Note: the PDK is modified. The flow below ran on ASAP7 with modified .lib files, in which the cells' delays, pin capacitances and power were randomly rescaled. The results are therefore not those of the original ASAP7. The other PDK files (.lef, .gds, wire RC) are unchanged.

File: src/rtl/div_pkg.sv
`default_nettype none
// ============================================================================
//  Module      : div_pkg
//  Description : Shared state encoding and BCD constants for the divider
//                result-to-BCD conversion stage.
//  Revision    : 1.0 - initial release
// ============================================================================
package div_pkg;

    localparam logic [1:0] IDLE  = 2'b00;
    localparam logic [1:0] ADJ   = 2'b01;
    localparam logic [1:0] SHIFT = 2'b10;
    localparam logic [1:0] FIN   = 2'b11;

    localparam logic [3:0] BCD_ERR_DIGIT = 4'hE;
    localparam logic [3:0] ADD3_THRESH   = 4'd5;

    typedef enum logic [1:0] {
        ST_IDLE  = IDLE,
        ST_ADJ   = ADJ,
        ST_SHIFT = SHIFT,
        ST_FIN   = FIN
    } state_t;

endpackage
`default_nettype wire

File: src/rtl/dd_lane.sv
`default_nettype none
// ============================================================================
//  Module      : dd_lane
//  Description : One double-dabble lane: {BCD accumulator, binary} register
//                with load, add-3 adjust and shift-left operations.
//  Revision    : 1.0 - initial release
// ============================================================================
module dd_lane
    import div_pkg::*;
#(
    parameter int WIDTH  = 4,
    parameter int DIGITS = 2
) (
    input  logic                  CLK,
    input  logic                  rst,
    input  logic                  load,
    input  logic                  adj,
    input  logic                  shift,
    input  logic [WIDTH-1:0]      operand,
    output logic [4*DIGITS-1:0]   bcd
);

    localparam int SR_W = 4*DIGITS + WIDTH;

    logic [SR_W-1:0]     r_sr;
    logic [4*DIGITS-1:0] w_adj_bcd;

    generate
        for (genvar gi = 0; gi < DIGITS; gi++) begin : g_digit
            logic [3:0] w_dig;
            assign w_dig = r_sr[WIDTH + 4*gi +: 4];
            // Digit never exceeds 9, so the 4-bit add cannot carry out.
            assign w_adj_bcd[4*gi +: 4] = (w_dig >= ADD3_THRESH) ? (w_dig + 4'd3) : w_dig;
        end
    endgenerate

    always_ff @(posedge CLK or posedge rst) begin
        if (rst) begin
            r_sr <= '0;
        end else if (load) begin
            r_sr <= {{(4*DIGITS){1'b0}}, operand};
        end else if (adj) begin
            r_sr <= {w_adj_bcd, r_sr[WIDTH-1:0]};
        end else if (shift) begin
            r_sr <= {r_sr[SR_W-2:0], 1'b0};
        end
    end

    assign bcd = r_sr[SR_W-1 -: 4*DIGITS];

endmodule
`default_nettype wire

File: src/rtl/div_bcd_converter.sv
`default_nettype none
// ============================================================================
//  Module      : div_bcd_converter
//  Description : Captures divider quotient/remainder on Done and converts both
//                to packed BCD by serial double-dabble for the display.
//  Revision    : 1.0 - initial release
// ============================================================================
module div_bcd_converter
    import div_pkg::*;
#(
    parameter int WIDTH  = 4,
    parameter int DIGITS = 2
) (
    input  logic                CLK,
    input  logic                rst,
    input  logic                Done,
    input  logic                Err,
    input  logic [WIDTH-1:0]    Q,
    input  logic [WIDTH-1:0]    R,
    output logic                Busy,
    output logic                Valid,
    output logic                Err_out,
    output logic [4*DIGITS-1:0] Q_bcd,
    output logic [4*DIGITS-1:0] R_bcd
);

    localparam int CNT_W = $clog2(WIDTH + 1);

    generate
        if ((10 ** DIGITS) <= ((2 ** WIDTH) - 1)) begin : g_param_check
            $error("div_bcd_converter: DIGITS too small to hold a WIDTH-bit value");
        end
    endgenerate

    state_t              r_state;
    state_t              w_state_nxt;
    logic [CNT_W-1:0]    r_cnt;
    logic                w_load;
    logic                w_adj;
    logic                w_shift;
    logic                w_fin;
    logic                w_err_cap;
    logic [4*DIGITS-1:0] w_q_lane;
    logic [4*DIGITS-1:0] w_r_lane;

    always_ff @(posedge CLK or posedge rst) begin
        if (rst) begin
            r_state <= ST_IDLE;
        end else begin
            r_state <= w_state_nxt;
        end
    end

    always_comb begin
        w_state_nxt = r_state;
        w_load      = 1'b0;
        w_adj       = 1'b0;
        w_shift     = 1'b0;
        w_fin       = 1'b0;
        w_err_cap   = 1'b0;
        case (r_state)
            ST_IDLE: begin
                if (Done) begin
                    if (Err) begin
                        w_err_cap = 1'b1;
                    end else begin
                        w_load      = 1'b1;
                        w_state_nxt = ST_ADJ;
                    end
                end
            end
            ST_ADJ: begin
                w_adj       = 1'b1;
                w_state_nxt = ST_SHIFT;
            end
            ST_SHIFT: begin
                w_shift     = 1'b1;
                w_state_nxt = (r_cnt == CNT_W'(1)) ? ST_FIN : ST_ADJ;
            end
            ST_FIN: begin
                w_fin       = 1'b1;
                w_state_nxt = ST_IDLE;
            end
            default: w_state_nxt = ST_IDLE;
        endcase
    end

    assign Busy = (r_state != ST_IDLE);

    always_ff @(posedge CLK or posedge rst) begin
        if (rst) begin
            r_cnt <= '0;
        end else if (w_load) begin
            r_cnt <= CNT_W'(WIDTH);
        end else if (w_shift) begin
            r_cnt <= r_cnt - CNT_W'(1);
        end
    end

    // Result registers only move on capture, error or FIN, so a partial
    // conversion is never visible downstream.
    always_ff @(posedge CLK or posedge rst) begin
        if (rst) begin
            Valid   <= 1'b0;
            Err_out <= 1'b0;
            Q_bcd   <= '0;
            R_bcd   <= '0;
        end else if (w_load) begin
            Valid   <= 1'b0;
            Err_out <= 1'b0;
        end else if (w_err_cap) begin
            Valid   <= 1'b1;
            Err_out <= 1'b1;
            Q_bcd   <= {DIGITS{BCD_ERR_DIGIT}};
            R_bcd   <= '0;
        end else if (w_fin) begin
            Valid   <= 1'b1;
            Err_out <= 1'b0;
            Q_bcd   <= w_q_lane;
            R_bcd   <= w_r_lane;
        end
    end

    dd_lane #(.WIDTH(WIDTH), .DIGITS(DIGITS)) u_q_lane (
        .CLK     (CLK),
        .rst     (rst),
        .load    (w_load),
        .adj     (w_adj),
        .shift   (w_shift),
        .operand (Q),
        .bcd     (w_q_lane)
    );

    dd_lane #(.WIDTH(WIDTH), .DIGITS(DIGITS)) u_r_lane (
        .CLK     (CLK),
        .rst     (rst),
        .load    (w_load),
        .adj     (w_adj),
        .shift   (w_shift),
        .operand (R),
        .bcd     (w_r_lane)
    );

endmodule
`default_nettype wire

File: config.mk
export PLATFORM = asap7
export DESIGN_NAME = div_bcd_converter
export DESIGN_NICKNAME = d
export VERILOG_FILES = /design/src/rtl/div_pkg.sv /design/src/rtl/dd_lane.sv /design/src/rtl/div_bcd_converter.sv
export SDC_FILE = /design/constraint.sdc
export NUM_CORES = 1
export LEC_CHECK = 0
export BC_NLDM_LIB_FILES = /design/modified/asap7sc7p5t_AO_RVT_FF_nldm_211120.lib /design/modified/asap7sc7p5t_INVBUF_RVT_FF_nldm_220122.lib /design/modified/asap7sc7p5t_OA_RVT_FF_nldm_211120.lib /design/modified/asap7sc7p5t_SIMPLE_RVT_FF_nldm_211120.lib /design/modified/asap7sc7p5t_SEQ_RVT_FF_nldm_220123.lib
export BUFFER_PORTS_ARGS = -buffer_cell BUFx3_ASAP7_75t_R
export CAP_MARGIN = 20
export CORE_MARGIN = 0.75
export CORE_UTILIZATION = 50
export CORNER = BC
export DETAILED_ROUTE_END_ITERATION = 8
export GPL_TIMING_DRIVEN = 0
export PLACE_DENSITY = 0.83
export SKIP_CTS_REPAIR_TIMING = 1
export SYNTH_ARGS = -nofsm -noshare
export SYNTH_HDL_FRONTEND = slang
export SYNTH_SLANG_ARGS = --single-unit
File: constraint.sdc
# times in ps, capacitances in fF
create_clock -name CLK -period 240 [get_ports CLK]
set_clock_uncertainty 15 [all_clocks]
set_input_delay 48 -clock CLK [delete_from_list [all_inputs] [get_ports CLK]]
set_output_delay 48 -clock CLK [all_outputs]
set_load 10 [all_outputs]
File: asap7_excerpts/config.mk
# From asap7/config.mk (excerpt)
# The design's config.mk overrides what is set with ?=.
export DONT_USE_CELLS          = *x1p*_ASAP7* *xp*_ASAP7*
export DONT_USE_CELLS          += SDF* ICG*
export PLACE_DENSITY ?= 0.60
export MIN_ROUTING_LAYER       ?= M2
export MIN_CLK_ROUTING_LAYER   ?= M4
export MAX_ROUTING_LAYER       ?= M7
File: asap7_excerpts/tech.lef
# From asap7/lef/asap7_tech_1x_201209.lef (excerpt)
LAYER M2
  TYPE ROUTING ;
  DIRECTION HORIZONTAL ;
  WIDTH 0.018 ;
  PITCH 0.045 0.036 ;
END M2
LAYER M3
  TYPE ROUTING ;
  DIRECTION VERTICAL ;
  PITCH 0.036 ;
  WIDTH 0.018 ;
END M3
LAYER M4
  TYPE ROUTING ;
  DIRECTION HORIZONTAL ;
  PITCH 0.048 ;
  WIDTH 0.024 ;
END M4
LAYER M5
  TYPE ROUTING ;
  DIRECTION VERTICAL ;
  PITCH 0.048 ;
  WIDTH 0.024 ;
END M5
LAYER M6
  TYPE ROUTING ;
  DIRECTION HORIZONTAL ;
  PITCH 0.064 ;
  WIDTH 0.032 ;
END M6
LAYER M7
  TYPE ROUTING ;
  DIRECTION VERTICAL ;
  PITCH 0.064 ;
  WIDTH 0.032 ;
  TYPE ROUTING ;
  DIRECTION VERTICAL ;
END M7
# From asap7/lef/asap7sc7p5t_28_R_1x_220121a.lef (excerpt)
SITE asap7sc7p5t
  CLASS CORE ;
  SIZE 0.054 BY 0.270 ;
END asap7sc7p5t
File: asap7_excerpts/setRC.tcl
# From asap7/setRC.tcl (excerpt)
# kohm/um and fF/um, for estimates until the routed wires are extracted.
set_layer_rc -layer M2 -resistance 4.62311E-02 -capacitance 1.84542E-01
set_layer_rc -layer M3 -resistance 3.63251E-02 -capacitance 1.53955E-01
set_layer_rc -layer M4 -resistance 2.03083E-02 -capacitance 1.89434E-01
set_layer_rc -layer M5 -resistance 1.93005E-02 -capacitance 1.71593E-01
set_layer_rc -layer M6 -resistance 1.18619E-02 -capacitance 1.76146E-01
set_layer_rc -layer M7 -resistance 1.25311E-02 -capacitance 1.47030E-01
set_wire_rc -signal -resistance 3.23151E-02 -capacitance 1.73323E-01
set_wire_rc -clock -resistance 5.13971E-02 -capacitance 1.44549E-01
File: asap7_excerpts/modified/cells.lib
/* Modified .lib (not the original ASAP7 values) */
/* An excerpt, not the whole library; the values are the modified ones that the flow read. Cells:
   for some kinds of gate, the type with the most instances after synthesis of run 1. Some cells of
   the worst setup path after synthesis of run 1 are included. Some of that path's arcs have their
   delay table, with only the index points near the path's slews and loads. Where several tables fit
   an arc's edges, the slowest sets its delay; tables that set no delay on this path are left out.
   Further tables are examples, with their first few index points only. All files have the units and
   conditions of the first. Other cells, attributes and tables are omitted. */
/* /design/modified/asap7sc7p5t_AO_RVT_FF_nldm_211120.lib (modified) */
library (asap7sc7p5t_AO_RVT_FF_nldm_211120) {
  delay_model : table_lookup;
  capacitive_load_unit (1,ff);
  leakage_power_unit : "1pW";
  time_unit : "1ps";
  voltage_unit : "1V";
  nom_voltage : 0.77;
  lu_table_template (delay_template_7x7_x1) {
    variable_1 : input_net_transition;
    variable_2 : total_output_net_capacitance;
  }
  power_lut_template (power_template_7x7_x1) {
    variable_1 : input_transition_time;
    variable_2 : total_output_net_capacitance;
  }
  cell (AO21x1_ASAP7_75t_R) {
    area : 0.08748;
    leakage_power () {
      value : 124.663;
    }
    pin (Y) {
      direction : output;
      function : "(A1 * A2) + (B)";
      max_capacitance : 46.08;
      timing () {
        related_pin : "B";
        timing_sense : positive_unate;
        timing_type : combinational;
        when : "(!A1 * A2)";
        cell_rise (delay_template_7x7_x1) {
          index_1 ("10, 20");
          index_2 ("0.72, 1.44, 2.88");
          values ( \
            "17.0378, 20.0713, 25.7308", \
            "20.0928, 23.189, 28.905" \
          );
        }
      }
      internal_power () {
        related_pin : "B";
        when : "(!A1 * !A2)";
        rise_power (power_template_7x7_x1) {
          index_1 ("5, 10");
          index_2 ("0.72, 1.44");
          values ( \
            "0.160686, 0.168246", \
            "0.152971, 0.159191" \
          );
        }
      }
    }
    pin (A1) {
      direction : input;
      capacitance : 0.489806;
    }
    pin (A2) {
      direction : input;
      capacitance : 0.500997;
    }
    pin (B) {
      direction : input;
      capacitance : 0.501226;
    }
  }
}
/* /design/modified/asap7sc7p5t_INVBUF_RVT_FF_nldm_220122.lib (modified) */
library (asap7sc7p5t_INVBUF_RVT_FF_nldm_211120) {
  lu_table_template (delay_template_7x7_x1) {
    variable_1 : input_net_transition;
    variable_2 : total_output_net_capacitance;
  }
  cell (BUFx2_ASAP7_75t_R) {
    area : 0.0729;
    leakage_power () {
      value : 109.593;
    }
    pin (Y) {
      direction : output;
      function : "A";
      max_capacitance : 92.16;
      timing () {
        related_pin : "A";
        timing_sense : positive_unate;
        timing_type : combinational;
        cell_rise (delay_template_7x7_x1) {
          index_1 ("20, 40, 80");
          index_2 ("2.88, 5.76, 11.52");
          values ( \
            "33.7563, 40.8785, 54.3766", \
            "40.3402, 47.4858, 61.1126", \
            "48.8966, 56.2093, 69.7352" \
          );
        }
      }
    }
    pin (A) {
      direction : input;
      capacitance : 0.571272;
    }
  }
  cell (INVx1_ASAP7_75t_R) {
    area : 0.04374;
    leakage_power () {
      value : 45.3365;
    }
    pin (Y) {
      direction : output;
      function : "!A";
      max_capacitance : 46.08;
      timing () {
        related_pin : "A";
        timing_sense : negative_unate;
        timing_type : combinational;
        cell_rise (delay_template_7x7_x1) {
          index_1 ("5, 10, 20");
          index_2 ("0.72, 1.44");
          values ( \
            "6.12619, 8.45559", \
            "7.86955, 10.4392", \
            "10.3367, 13.75" \
          );
        }
      }
    }
    pin (A) {
      direction : input;
      capacitance : 0.64953;
    }
  }
}
/* /design/modified/asap7sc7p5t_OA_RVT_FF_nldm_211120.lib (modified) */
library (asap7sc7p5t_OA_RVT_FF_nldm_211120) {
  lu_table_template (delay_template_7x7_x1) {
    variable_1 : input_net_transition;
    variable_2 : total_output_net_capacitance;
  }
  cell (OAI21x1_ASAP7_75t_R) {
    area : 0.11664;
    leakage_power () {
      value : 74.1754;
    }
    pin (Y) {
      direction : output;
      function : "(!A1 * !A2) + (!B)";
      max_capacitance : 46.08;
      timing () {
        related_pin : "A1";
        timing_sense : negative_unate;
        timing_type : combinational;
        cell_rise (delay_template_7x7_x1) {
          index_1 ("5, 10, 20");
          index_2 ("0.72, 1.44, 2.88");
          values ( \
            "11.0549, 13.8331, 19.2081", \
            "13.2378, 15.9723, 21.3639", \
            "16.8808, 20.263, 26.0384" \
          );
        }
      }
    }
    pin (A1) {
      direction : input;
      capacitance : 0.879839;
    }
    pin (A2) {
      direction : input;
      capacitance : 0.766033;
    }
    pin (B) {
      direction : input;
      capacitance : 0.979012;
    }
  }
}
/* /design/modified/asap7sc7p5t_SIMPLE_RVT_FF_nldm_211120.lib (modified) */
library (asap7sc7p5t_SIMPLE_RVT_FF_nldm_250407) {
  lu_table_template (delay_template_7x7) {
    variable_1 : input_net_transition;
    variable_2 : total_output_net_capacitance;
  }
  power_lut_template (power_template_7x7) {
    variable_1 : input_transition_time;
    variable_2 : total_output_net_capacitance;
  }
  cell (AND3x1_ASAP7_75t_R) {
    area : 0.08748;
    cell_leakage_power : 102.527;
    leakage_power () {
      value : 102.527;
    }
    pin (Y) {
      direction : output;
      function : "(A * B * C)";
      max_capacitance : 46.08;
      timing () {
        related_pin : "B";
        timing_sense : positive_unate;
        timing_type : combinational;
        cell_rise (delay_template_7x7) {
          index_1 ("20, 40, 80");
          index_2 ("0.72, 1.44");
          values ( \
            "32.3058, 36.6147", \
            "36.7612, 41.1863", \
            "43.2836, 47.7965" \
          );
        }
      }
    }
    pin (A) {
      direction : input;
      capacitance : 0.561857;
    }
    pin (B) {
      direction : input;
      capacitance : 0.526704;
    }
    pin (C) {
      direction : input;
      capacitance : 0.555059;
    }
  }
  cell (MAJx2_ASAP7_75t_R) {
    area : 0.13122;
    cell_leakage_power : 213.137;
    leakage_power () {
      value : 213.137;
    }
    pin (Y) {
      direction : output;
      function : "(A * B) + (A * C) + (B * C)";
      max_capacitance : 92.16;
      timing () {
        related_pin : "A";
        timing_sense : positive_unate;
        timing_type : combinational;
        cell_rise (delay_template_7x7) {
          index_1 ("5, 10");
          index_2 ("1.44, 2.88");
          values ( \
            "24.114, 27.8447", \
            "26.2097, 29.9347" \
          );
        }
      }
    }
    pin (A) {
      direction : input;
      capacitance : 0.488466;
    }
    pin (B) {
      direction : input;
      capacitance : 0.925518;
    }
    pin (C) {
      direction : input;
      capacitance : 0.797024;
    }
  }
  cell (NAND2x1_ASAP7_75t_R) {
    area : 0.08748;
    cell_leakage_power : 74.4833;
    leakage_power () {
      value : 74.4833;
    }
    pin (Y) {
      direction : output;
      function : "(!A) + (!B)";
      max_capacitance : 46.08;
      timing () {
        related_pin : "A";
        timing_sense : negative_unate;
        timing_type : combinational;
        cell_rise (delay_template_7x7) {
          index_1 ("20, 40, 80");
          index_2 ("5.76, 11.52, 23.04");
          values ( \
            "34.123, 53.79, 92.9365", \
            "43.2021, 62.8694, 102.023", \
            "57.942, 80.9914, 120.328" \
          );
        }
      }
      internal_power () {
        related_pin : "B";
        rise_power (power_template_7x7) {
          index_1 ("5, 10");
          index_2 ("0.72, 1.44, 2.88");
          values ( \
            "0.442876, 0.484207, 0.522024", \
            "0.403929, 0.439788, 0.481497" \
          );
        }
      }
    }
    pin (A) {
      direction : input;
      capacitance : 0.852394;
    }
    pin (B) {
      direction : input;
      capacitance : 0.853634;
    }
  }
  cell (NOR2x1_ASAP7_75t_R) {
    area : 0.08748;
    cell_leakage_power : 59.176;
    leakage_power () {
      value : 59.176;
    }
    pin (Y) {
      direction : output;
      function : "(!A * !B)";
      max_capacitance : 46.08;
      timing () {
        related_pin : "A";
        timing_sense : negative_unate;
        timing_type : combinational;
        cell_rise (delay_template_7x7) {
          index_1 ("5, 10");
          index_2 ("0.72, 1.44");
          values ( \
            "7.2763, 9.30214", \
            "8.58328, 10.6738" \
          );
        }
      }
    }
    pin (A) {
      direction : input;
      capacitance : 0.784397;
    }
    pin (B) {
      direction : input;
      capacitance : 0.795017;
    }
  }
  cell (OR3x1_ASAP7_75t_R) {
    area : 0.08748;
    cell_leakage_power : 116.491;
    leakage_power () {
      value : 116.491;
    }
    pin (Y) {
      direction : output;
      function : "(A) + (B) + (C)";
      max_capacitance : 46.08;
      timing () {
        related_pin : "C";
        timing_sense : positive_unate;
        timing_type : combinational;
        cell_rise (delay_template_7x7) {
          index_1 ("80, 160");
          index_2 ("2.88, 5.76");
          values ( \
            "26.1144, 33.3252", \
            "30.4169, 37.6004" \
          );
        }
      }
    }
    pin (A) {
      direction : input;
      capacitance : 0.483734;
    }
    pin (B) {
      direction : input;
      capacitance : 0.453758;
    }
    pin (C) {
      direction : input;
      capacitance : 0.478238;
    }
  }
  cell (TIEHIx1_ASAP7_75t_R) {
    area : 0.04374;
    cell_leakage_power : 1.04646;
    leakage_power () {
      value : 1.04646;
    }
    pin (H) {
      direction : output;
      function : "1";
    }
  }
  cell (XOR2x2_ASAP7_75t_R) {
    area : 0.16038;
    cell_leakage_power : 157.72;
    leakage_power () {
      value : 157.72;
    }
    pin (Y) {
      direction : output;
      function : "(A * !B) + (!A * B)";
      max_capacitance : 92.16;
      timing () {
        related_pin : "A";
        timing_sense : non_unate;
        timing_type : combinational;
        cell_rise (delay_template_7x7) {
          index_1 ("5, 10, 20");
          index_2 ("1.44, 2.88, 5.76");
          values ( \
            "30.2775, 33.666, 39.4344", \
            "32.2007, 35.5947, 41.3619", \
            "35.5456, 38.9424, 44.7132" \
          );
        }
      }
    }
    pin (A) {
      direction : input;
      capacitance : 0.876327;
    }
    pin (B) {
      direction : input;
      capacitance : 0.951931;
    }
  }
}
/* /design/modified/asap7sc7p5t_SEQ_RVT_FF_nldm_220123.lib (modified) */
library (asap7sc7p5t_SEQ_RVT_FF_nldm_220123) {
  lu_table_template (delay_template_7x7) {
    variable_1 : input_net_transition;
    variable_2 : total_output_net_capacitance;
  }
  power_lut_template (passive_power_template_7x1) {
    variable_1 : input_transition_time;
  }
  cell (DFFASRHQNx1_ASAP7_75t_R) {
    area : 0.37908;
    leakage_power () {
      value : 240.245;
    }
    pin (QN) {
      direction : output;
      function : "IQN";
      max_capacitance : 46.08;
      timing () {
        related_pin : "CLK";
        timing_sense : non_unate;
        timing_type : rising_edge;
        cell_fall (delay_template_7x7) {
          index_1 ("5, 10");
          index_2 ("5.76, 11.52");
          values ( \
            "52.4426, 66.8909", \
            "53.8702, 68.3179" \
          );
        }
      }
    }
    pin (CLK) {
      direction : input;
      capacitance : 0.342143;
      internal_power () {
        when : "(!D * !RESETN * !SETN * !QN)";
        rise_power (passive_power_template_7x1) {
          index_1 ("5, 10");
          values ( \
            "0.364605, 0.359329" \
          );
        }
      }
    }
    pin (D) {
      direction : input;
      capacitance : 0.423932;
    }
    pin (RESETN) {
      direction : input;
      capacitance : 0.545978;
    }
    pin (SETN) {
      direction : input;
      capacitance : 0.791833;
    }
    ff (IQN,IQNN) {
      clear : "!SETN";
      clocked_on : "CLK";
      next_state : "!D";
      preset : "!RESETN";
    }
  }
}
(results with the modified .lib)
# [The excerpt's cells in the synthesized netlist of run 1]
[synth_cell_usage] cell_type="DFFASRHQNx1" n=47 total_area_um2=17.817
[synth_cell_usage] cell_type="INVx1" n=42 total_area_um2=1.837
[synth_cell_usage] cell_type="AO21x1" n=28 total_area_um2=2.449
[synth_cell_usage] cell_type="NAND2x1" n=22 total_area_um2=1.925
[synth_cell_usage] cell_type="OAI21x1" n=14 total_area_um2=1.633
[synth_cell_usage] cell_type="OR3x1" n=14 total_area_um2=1.225
[synth_cell_usage] cell_type="AND3x1" n=13 total_area_um2=1.137
[synth_cell_usage] cell_type="BUFx2" n=9 total_area_um2=0.656
[synth_cell_usage] cell_type="NOR2x1" n=8 total_area_um2=0.700
[synth_cell_usage] cell_type="XOR2x2" n=1 total_area_um2=0.160
[synth_cell_usage] cell_type="MAJx2" n=1 total_area_um2=0.131
[synth_cell_usage] cell_type="TIEHIx1" n=1 total_area_um2=0.044
[synth_cell_usage] cell_type="types not in the excerpt (25)" n=99 total_area_um2=12.480
[synth_cell_usage] cell_type="all cells" n=299 total_area_um2=42.195

# [Slew, load and delay along the worst setup path after synthesis of run 1]
# No wires, ideal clock.
[synth_path_start] path_kind="register to register" launch_clk_at_ps=0.0
[synth_path_arcs] cell_type="DFFASRHQNx1" arc="CLK->QN" edge_in_out="rise->fall" input_transition_ps=0.0 output_load_fF=6.21 arc_delay_ps=52.2 out_arrival_ps=52.2
[synth_path_arcs] cell_type="NAND2x1" arc="A->Y" edge_in_out="fall->rise" input_transition_ps=39.6 output_load_fF=11.32 arc_delay_ps=62.0 out_arrival_ps=114.1
[synth_path_arcs] cell_type="OR3x1" arc="C->Y" edge_in_out="rise->rise" input_transition_ps=96.7 output_load_fF=3.50 arc_delay_ps=28.6 out_arrival_ps=142.7
[synth_path_arcs] cell_type="BUFx2" arc="A->Y" edge_in_out="rise->rise" input_transition_ps=22.4 output_load_fF=5.14 arc_delay_ps=40.1 out_arrival_ps=182.8
[synth_path_arcs] cell_type="AND3x1" arc="B->Y" edge_in_out="rise->rise" input_transition_ps=32.1 output_load_fF=0.50 arc_delay_ps=33.6 out_arrival_ps=216.5
[synth_path_arcs] cell_type="AO21x1" arc="B->Y" edge_in_out="rise->rise" input_transition_ps=13.7 output_load_fF=0.42 arc_delay_ps=16.9 out_arrival_ps=233.4
[synth_capture] t_arrival_ps=233.4 required_time_ps=211.1 setup_slack_ps=-22.3

(results with the modified .lib)
==> results of run 1 <==
state kept, by name, indices dropped and copies added (netlist names):
signal / flops
Err_out: 1
Q_bcd: 8
R_bcd: 8
Valid: 1
r_cnt: 3
r_state: 2
u_q_lane.r_sr: 12
u_r_lane.r_sr: 12
cells in the mapped netlist, drive strengths merged, types with 6 or more instances:
| cell type | n | share of area |
|---|---|---|
| AND2 | 8 | 0.018 |
| AND3 | 13 | 0.027 |
| AND4 | 7 | 0.017 |
| AO21 | 30 | 0.063 |
| AO32 | 6 | 0.017 |
| AOI211 | 11 | 0.046 |
| BUF | 24 | 0.056 |
| DFFASRHQN | 47 | 0.42 |
| INV | 43 | 0.046 |
| NAND2 | 22 | 0.046 |
| NOR2 | 8 | 0.017 |
| OA21 | 11 | 0.027 |
| OA211 | 9 | 0.025 |
| OAI21 | 14 | 0.039 |
| OR2 | 6 | 0.013 |
| OR3 | 14 | 0.029 |
kinds of logic after synthesis:
kind of cell               after synthesis
other                                    1
xor gates and xnor gates                 1
buffers and inverters                   67
AOI/OAI and AO/OA                       96
adders and majority gates                1
DFF                                     47
and+or+nand+nor                         86
critical path, cell delays in order (launching register included):
cell and delay [ps]:
DFFASRHQNx1 66, NAND2x2 26, BUFx6f 36
layout make-up:
cell class	count	share of cell area
well taps	66	0.0368
flip-flops and latches	47	0.340
plain buffers	21	0.0507
inverters	43	0.0368
tie cells	47	0.0393
clock buffers	7	0.0109
multi-input cells	184	0.386
repair buffers	57	0.0994
path summary, 6_finish.rpt:
path	startpoint	endpoint
worst max-delay path	r_state[1]	Busy
worst min-delay path	R[2]	u_r_lane.r_sr[2]
worst max register to register	r_state[0]	Q_bcd[6]
worst min register to register	u_r_lane.r_sr[11]	R_bcd[7]
max in group asynchronous	rst	u_q_lane.r_sr[9]
min in group asynchronous	rst	Valid
power by group through the flow:
stage	clock network, uW	logic (uW)	registers [uW]
floorplan	0	1220	648
global route	156	1670	671
global placement	0	1430	664
detailed placement	0	1440	669
finish	147	1620	660
CTS	148	1450	658
layer usage:
metal  global-route usage  share of wire
M7                      0              0
M6                      0              0
M5                 0.0158          0.013
M4                 0.0209           0.11
M3                  0.182           0.51
M2                  0.210           0.36
stage by stage:
stage | cells | hold WS (ps) | utilization
3_3_place_gp | 441 | 27.5 | 0.597
3_5_place_dp | 441 | 27.8 | 0.597
4_1_cts | 448 | -16.9 | 0.604
2_1_floorplan | 345 | 23.7 | -
5_1_grt | 472 | 2.92 | 0.640
6_report | 472 | 7.36 | 0.640
==> impl_metrics.tcl, run 1 <==
set metrics [dict create \
    status "finished with violations" \
    violations "setup timing" \
    numClockSinks 47 \
    critPathRequiredTime_ps 177 \
    clkTransAtPathRegs_ps 40 \
    r2r_setup_slack_ps -21 \
    die_w_um 10.7 \
    via_per_inst 6.64 \
    dr_wl_m3_um 421 \
    grt_pass1_wl_mm 1.29 \
    fmax_ghz 3.81 \
    core_area_um2 81.8 \
    placed_cell_area_um2 48.8 \
    finalSetupTns_ps -245 \
    syn_to_final_growth_pct 24.0 \
    cts_max_level 2 \
    finalMaxSlewViolations 0 \
    min_path_type "in -> reg" \
    gp_congestion 0.581 \
    clk_latency_ps 70 \
    design_area_um2 52.3 \
    nets 418 \
    cp-end-kind "output pin" \
    routed_wl_um 824 \
    regArea_um2 17.8 \
    comb_power_share 0.667 \
    ioPinCount 31 \
    grt_start_max_net_pins 48 \
    via_count 3135 \
    reg2reg_depth 4 \
    wl_m4_um 93 \
    wl_per_cell_um 1.75 \
    cp-start-kind "flip-flop" \
    synth_area_per_cell_um2 0.141 \
    setup_viol 16 \
    vdd_drop_max_uv 13000 \
    setup.worst_path.class "reg -> out" \
    first_pass_iters 4 \
    power.internal_uw 1560 \
    dieArea_um2 114 \
    netlist_instances 299 \
    antenna_cells 0 \
    ys_seq_area_frac 0.422 \
    layout_min_cycle_time_ps 262 \
    grt.overflow.total 0 \
    setup_ws_ps -22.2 \
    tightest_slew_ps 125 \
    final_hold_viol_count 0 \
    synth_comb_area_leader "compound AO/OA/AOI/OAI gates" \
    p_total_uw 2420 \
    wl_m2_um 298 \
    synth_flop_cell "DFFASRHQNx1" \
    leakagePower_uw 0.0349 \
    hold_path_depth 3 \
    power_frac_seq 0.272 \
    rsz0062_at_grt "true" \
    drcViolationCount 0 \
    track_usage 0.0880 \
    power_density_mw_per_mm2 46300 \
    dpl.hpwl_um 563 \
    cp_max_fo 7 \
    drv.max_cap_violation_count 0 \
    fp.dieH_um 10.7 \
    clockPowerShare 0.061 \
    drtIter0Drc 108 \
    antenna_left 0 \
    initial_core_util 0.516 \
    layout_common_cells "DFFASRHQNx1 (47), TIEHIx1 (47), BUFx3 (47)" \
    synth-simple-area-share 0.192 \
    yosys_register_bits 47 \
    cts_tree "built" \
    ys.warnings.count 1 \
    rows 33 \
    drive_gt1_frac 0.335 \
    cp.arrival_ps 199 \
    cts_buffers 5 \
    synth_xor_area_frac 0.00380 \
    multi_input_area_um2 20.2 \
    p_sw_frac 0.355 \
    clockRootBuffer "BUFx2" \
    grt_pass1_vias 2712 \
    p_switching_uw 860 \
    nFillCells 403 \
    cts.path.max_buffers 2 \
    io_buffers 30 \
    place_ws_ps -21.3 \
    synth-compound-area-share 0.277 \
    synthAdderAreaFrac 0.00311 \
    synthArstFlopShare 1.00 \
    syn_area_um2 42.2 \
    ys_types 37 \
    relSlewSlack 0.609 \
    period_share 1.09 \
]
No activity file was read; power rests on OpenSTA's default activity.
==> inputs of run 2 (changes only) <==
--- a/config.mk
+++ b/config.mk
@@ -8,7 +8,7 @@
 export BC_NLDM_LIB_FILES = /design/modified/asap7sc7p5t_AO_RVT_FF_nldm_211120.lib /design/modified/asap7sc7p5t_INVBUF_RVT_FF_nldm_220122.lib /design/modified/asap7sc7p5t_OA_RVT_FF_nldm_211120.lib /design/modified/asap7sc7p5t_SIMPLE_RVT_FF_nldm_211120.lib /design/modified/asap7sc7p5t_SEQ_RVT_FF_nldm_220123.lib
 export BUFFER_PORTS_ARGS = -buffer_cell BUFx3_ASAP7_75t_R
 export CAP_MARGIN = 20
-export CORE_MARGIN = 0.75
+export CORE_MARGIN = 2
 export CORE_UTILIZATION = 50
 export CORNER = BC
 export DETAILED_ROUTE_END_ITERATION = 8
==> constraint.sdc (replaced) <==
# times in ps, capacitances in fF
create_clock -name CLK -period 220 [get_ports CLK]
set_clock_uncertainty 15 [all_clocks]
set_input_delay 44 -clock CLK [delete_from_list [all_inputs] [get_ports CLK]]
set_output_delay 44 -clock CLK [all_outputs]
set_load 10 [all_outputs]
(results with the modified .lib)
==> run 2 against run 1 <==
Effect of this change:
- the run still ends with setup timing unresolved
- combinational power grew 28%
- sequential power grew 12%
- worst setup slack lost 23 ps
- power grew 24%
- non-clock buffer count grew 24
- cell count grew 5.1%
- worst hold slack lost 5.4 ps
==> impl_metrics.tcl, run 2 (same netlist as run 1, synthesis figures left out) <==
set metrics [dict create \
    dieArea_um2 174 \
    whs_ps 1.97 \
    cts_max_level 2 \
    gp_congestion 0.591 \
    rows 33 \
    cp.arrival_ps 207 \
    numClockSinks 47 \
    layout_min_cycle_time_ps 266 \
    ioPinCount 31 \
    violations "setup timing" \
    status "finished with violations" \
    setup_ws_ps -45.7 \
    cts.path.max_buffers 2 \
    setup_viol 45 \
    drive_gt1_frac 0.421 \
    place_ws_ps -29.1 \
    critPathRequiredTime_ps 161 \
    antenna_left 0 \
    leakagePower_uw 0.0421 \
    cts_buffers 5 \
    initial_core_util 0.519 \
    dp_cells 441 \
    multi_input_area_um2 20.4 \
    routed_wl_um 972 \
    cp-start-kind "flip-flop" \
    nets 442 \
    drtIter0Drc 68 \
    finalMaxSlewViolations 0 \
    rsz0062_at_grt "true" \
    finalSetupTns_ps -1018 \
    core_area_um2 81.3 \
    syn_to_final_growth_pct 35.0 \
    power_density_mw_per_mm2 52800 \
    finalNonFillerCells 496 \
    layout_common_cells "DFFASRHQNx1 (47), TIEHIx1 (47), BUFx6f (40)" \
    tightest_slew_ps 83.7 \
    period_share 1.21 \
    clockRootBuffer "BUFx2" \
    dpl.hpwl_um 614 \
    clk_latency_ps 72 \
    track_usage 0.0575 \
    grt.overflow.total 0 \
    relSlewSlack 0.738 \
    grt_pass1_wl_mm 1.34 \
    largestRegisters "u_q_lane.r_sr (12), u_r_lane.r_sr (12)" \
    grt_start_max_net_pins 48 \
    first_pass_iters 4 \
    fp.dieH_um 13.2 \
    via_count 3306 \
    antenna_cells 0 \
    grt_pass1_vias 2766 \
    cts_tree "built" \
    vdd_drop_max_uv 15000 \
    cp_max_fo 7 \
    wl_per_cell_um 1.96 \
    drv.max_cap_violation_count 0 \
    fin_util 0.701 \
    setup.worst_path.class "reg -> out" \
    drcViolationCount 0 \
    via_per_inst 6.67 \
    clkTransAtPathRegs_ps 43 \
    final_hold_viol_count 0 \
    cp-end-kind "output pin" \
    io_buffers 30 \
    nFillCells 359 \
    fmax_ghz 3.76 \
    regArea_um2 17.8 \
    min_path_type "in -> reg" \
    die_w_um 13.2 \
]
run 2: cell types whose count changed in the layout (fill, tap and decap cells not counted), moves of 2 or more:
| cell | previous run | this run |
|---|---|---|
| BUFx6f | 14 | 40 |
| INVx1 | 42 | 24 |
| INVx2 | 0 | 18 |
| BUFx3 | 47 | 37 |
| BUFx2 | 18 | 22 |
| BUFx12f | 1 | 4 |
| NAND2x1 | 21 | 19 |
| NAND2x2 | 1 | 3 |
run 2: routing by layer:
layer  routed length (um)  global-route usage  up-vias
M7                      0            0.000327        -
M6                      3             0.00208        0
M5                     15              0.0105        2
M4                    108              0.0208       28
M3                    504               0.114      239
M2                    340               0.133     1800
M1                      -                   -     1237
run 2: final cells by class:
cell class / instances / area share
Timing Repair Buffer: 85 / 0.162
Inverter: 43 / 0.0384
Clock buffer: 7 / 0.0118
Buffer: 17 / 0.0471
Tie cell: 47 / 0.0361
Sequential cell: 47 / 0.313
Multi-Input combinational cell: 184 / 0.358
Tap cell: 66 / 0.0338
run 2: worst paths after layout:
path / from / endpoint / slack, ps / cells past startpoint
worst max register to register: r_state[0] / Q_bcd[7] / -39 / 4
worst min-delay path: Q[3] / u_q_lane.r_sr[3] / 2 / 3
worst max-delay path: r_state[1] / Busy / -46 / 2
min in group asynchronous: rst / R_bcd[1] / 20 / 4
worst min register to register: u_r_lane.r_sr[11] / R_bcd[7] / 26 / 1
max in group asynchronous: rst / u_q_lane.r_sr[11] / 53 / 6
run 2: per-stage QoR:
stage,instance area (um^2),power (uW)
2_1_floorplan,44.8,2080
3_3_place_gp,49.4,2320
3_5_place_dp,49.4,2350
4_1_cts,50.0,2530
5_1_grt,57.0,3090
6_report,57.0,3010
run 2: worst max-delay path, stage by stage (launching register included):
cell,delay (ps)
DFFASRHQNx1,66
NAND2x2,29
BUFx6f,37
run 2: power breakdown:
group | internal (uW) | switching (uW) | total, uW
Combinational | 1310 | 771 | 2080
Clock | 111 | 81.3 | 192
Sequential | 577 | 160 | 737
==> inputs of run 3 (changes only) <==
--- a/config.mk
+++ b/config.mk
@@ -6,7 +6,7 @@
 export NUM_CORES = 1
 export LEC_CHECK = 0
 export BC_NLDM_LIB_FILES = /design/modified/asap7sc7p5t_AO_RVT_FF_nldm_211120.lib /design/modified/asap7sc7p5t_INVBUF_RVT_FF_nldm_220122.lib /design/modified/asap7sc7p5t_OA_RVT_FF_nldm_211120.lib /design/modified/asap7sc7p5t_SIMPLE_RVT_FF_nldm_211120.lib /design/modified/asap7sc7p5t_SEQ_RVT_FF_nldm_220123.lib
-export BUFFER_PORTS_ARGS = -buffer_cell BUFx3_ASAP7_75t_R
+export BUFFER_PORTS_ARGS = -buffer_cell BUFx2_ASAP7_75t_R
 export CAP_MARGIN = 20
 export CORE_MARGIN = 2
 export CORE_UTILIZATION = 50
@@ -14,6 +14,7 @@
 export DETAILED_ROUTE_END_ITERATION = 8
 export GPL_TIMING_DRIVEN = 0
 export PLACE_DENSITY = 0.83
+export REMOVE_ABC_BUFFERS = 1
 export SKIP_CTS_REPAIR_TIMING = 1
 export SYNTH_ARGS = -nofsm -noshare
 export SYNTH_HDL_FRONTEND = slang
(results with the modified .lib)
==> run 3 against run 2 <==
Effect of this change:
- the flow still finishes with violations (setup timing)
- flip-flop and latch count stayed put
- combinational power decreased by 14%
- power decreased by 11%
- cell count decreased by 5.6%
- worst setup slack gained 4.8 ps
- critical path type is now reg -> reg
==> impl_metrics.tcl, run 3 (same netlist as run 1, synthesis figures left out) <==
set metrics [dict create \
    numClockSinks 47 \
    layout_common_cells "DFFASRHQNx1 (47), TIEHIx1 (47), AO21x1 (27), BUFx2 (27), BUFx6f (27)" \
    drtIter0Drc 88 \
    crit_chain "BUFx3 > INVx2 > AND2x4 > AND4x2 > OR4x1" \
    slowest_stage "DFFASRHQNx1" \
    grt_pass1_vias 2669 \
    nets 415 \
    finalSetupTns_ps -928 \
    violations "setup timing" \
    clockRootBuffer "BUFx2" \
    dpl.hpwl_um 513 \
    whs_ps 4.29 \
    grt_start_max_net_pins 48 \
    p_total_uw 2670 \
    fin_util 0.652 \
    cts_tree "built" \
    grt.overflow.total 0 \
    clkTransAtPathRegs_ps 40 \
    cp-end-kind "flip-flop" \
    rsz0062_at_grt "true" \
    die_w_um 13.2 \
    via_count 3120 \
    largestRegisters "u_q_lane.r_sr (12), u_r_lane.r_sr (12)" \
    gp_congestion 0.549 \
    cts_buffers 5 \
    status "finished with violations" \
    critPathRequiredTime_ps 262 \
    core_area_um2 81.3 \
    syn_to_final_growth_pct 25.6 \
    finalMaxSlewViolations 0 \
    drcViolationCount 0 \
    grt_pass1_wl_mm 1.27 \
    rows 33 \
    cts_max_level 2 \
    cp.arrival_ps 303 \
    period_share 1.19 \
    tightest_slew_ps 123 \
    via_per_inst 6.67 \
    clk_latency_ps 69 \
    antenna_left 0 \
    leakagePower_uw 0.0365 \
    drive_gt1_frac 0.386 \
    cp_slowest_stage_delay_ps 68 \
    initial_core_util 0.519 \
    fmax_ghz 3.83 \
    routed_wl_um 864 \
    final_hold_viol_count 0 \
    setup_viol 45 \
    first_pass_iters 4 \
    drv.max_cap_violation_count 0 \
    setup.worst_path.class "reg -> reg" \
    cp_max_fo 10 \
    fp.dieH_um 13.2 \
    io_buffers 30 \
    layout_min_cycle_time_ps 261 \
    min_path_type "in -> reg" \
    place_ws_ps -122 \
    setup_ws_ps -40.8 \
    power_density_mw_per_mm2 50300 \
    track_usage 0.0533 \
    dieArea_um2 174 \
    relSlewSlack 0.614 \
    wl_per_cell_um 1.85 \
    vdd_drop_max_uv 14000 \
    antenna_cells 0 \
    cts.path.max_buffers 2 \
    cp-start-kind "flip-flop" \
    ioPinCount 31 \
]
[run 3: cell count changes in the layout (fill, tap and decap cells not counted), moves of 2 or more]
cell     before  now
BUFx3        37   22
BUFx2        22   27
BUFx6f       40   27
AO21x2        2    4
BUFx12f       4    0
[run 3: report_power, final]
group	internal, uW	switching (uW)
Sequential	577	170
Clock	59.3	75.1
Combinational	1070	711
Total	1710	956
[run 3: per-stage QoR]
| step | instances | instance area, um^2 |
|---|---|---|
| 2_1_floorplan | 321 | 41.9 |
| 3_3_place_gp | 417 | 46.0 |
| 3_5_place_dp | 417 | 46.0 |
| 4_1_cts | 423 | 46.4 |
| 5_1_grt | 468 | 53.0 |
| 6_report | 468 | 53.0 |
[run 3: metal layers]
metal,routed length (um),up-vias,GRT usage
M4,93,26,0.0161
M7,0,-,0
M5,18,0,0.0108
M6,0,0,0
M2,300,1702,0.121
M3,452,208,0.110
M1,-,1184,-
[run 3: worst max-delay path: cells and delay by family (launching register included)]
kind	cells	cell delay [ps]
simple gates	3	97
flops	1	68
buf+inv	2	67
[run 3: path summary, 6_finish.rpt]
path / from / endpoint / slack [ps] / cells after the start
min in group asynchronous: rst / Q_bcd[5] / 18 / 3
worst max-delay path: r_state[0] / u_r_lane.r_sr[9] / -41 / 5
max in group asynchronous: rst / u_r_lane.r_sr[5] / 69 / 4
worst min-delay path: R[0] / u_r_lane.r_sr[0] / 4 / 3
worst min register to register: u_r_lane.r_sr[11] / R_bcd[7] / 26 / 1
worst max register to register: r_state[0] / u_r_lane.r_sr[9] / -41 / 5
[run 3: area by class of cell]
class / count / area (um^2)
Fill cell: 425 / 28.3
Multi-Input combinational cell: 185 / 20.5
Sequential cell: 47 / 17.8
Timing Repair Buffer: 73 / 7.86
Inverter: 43 / 2.26
Tie cell: 47 / 2.06
Tap cell: 66 / 1.92
Clock buffer: 6 / 0.437
Timing Repair inverter: 1 / 0.0875
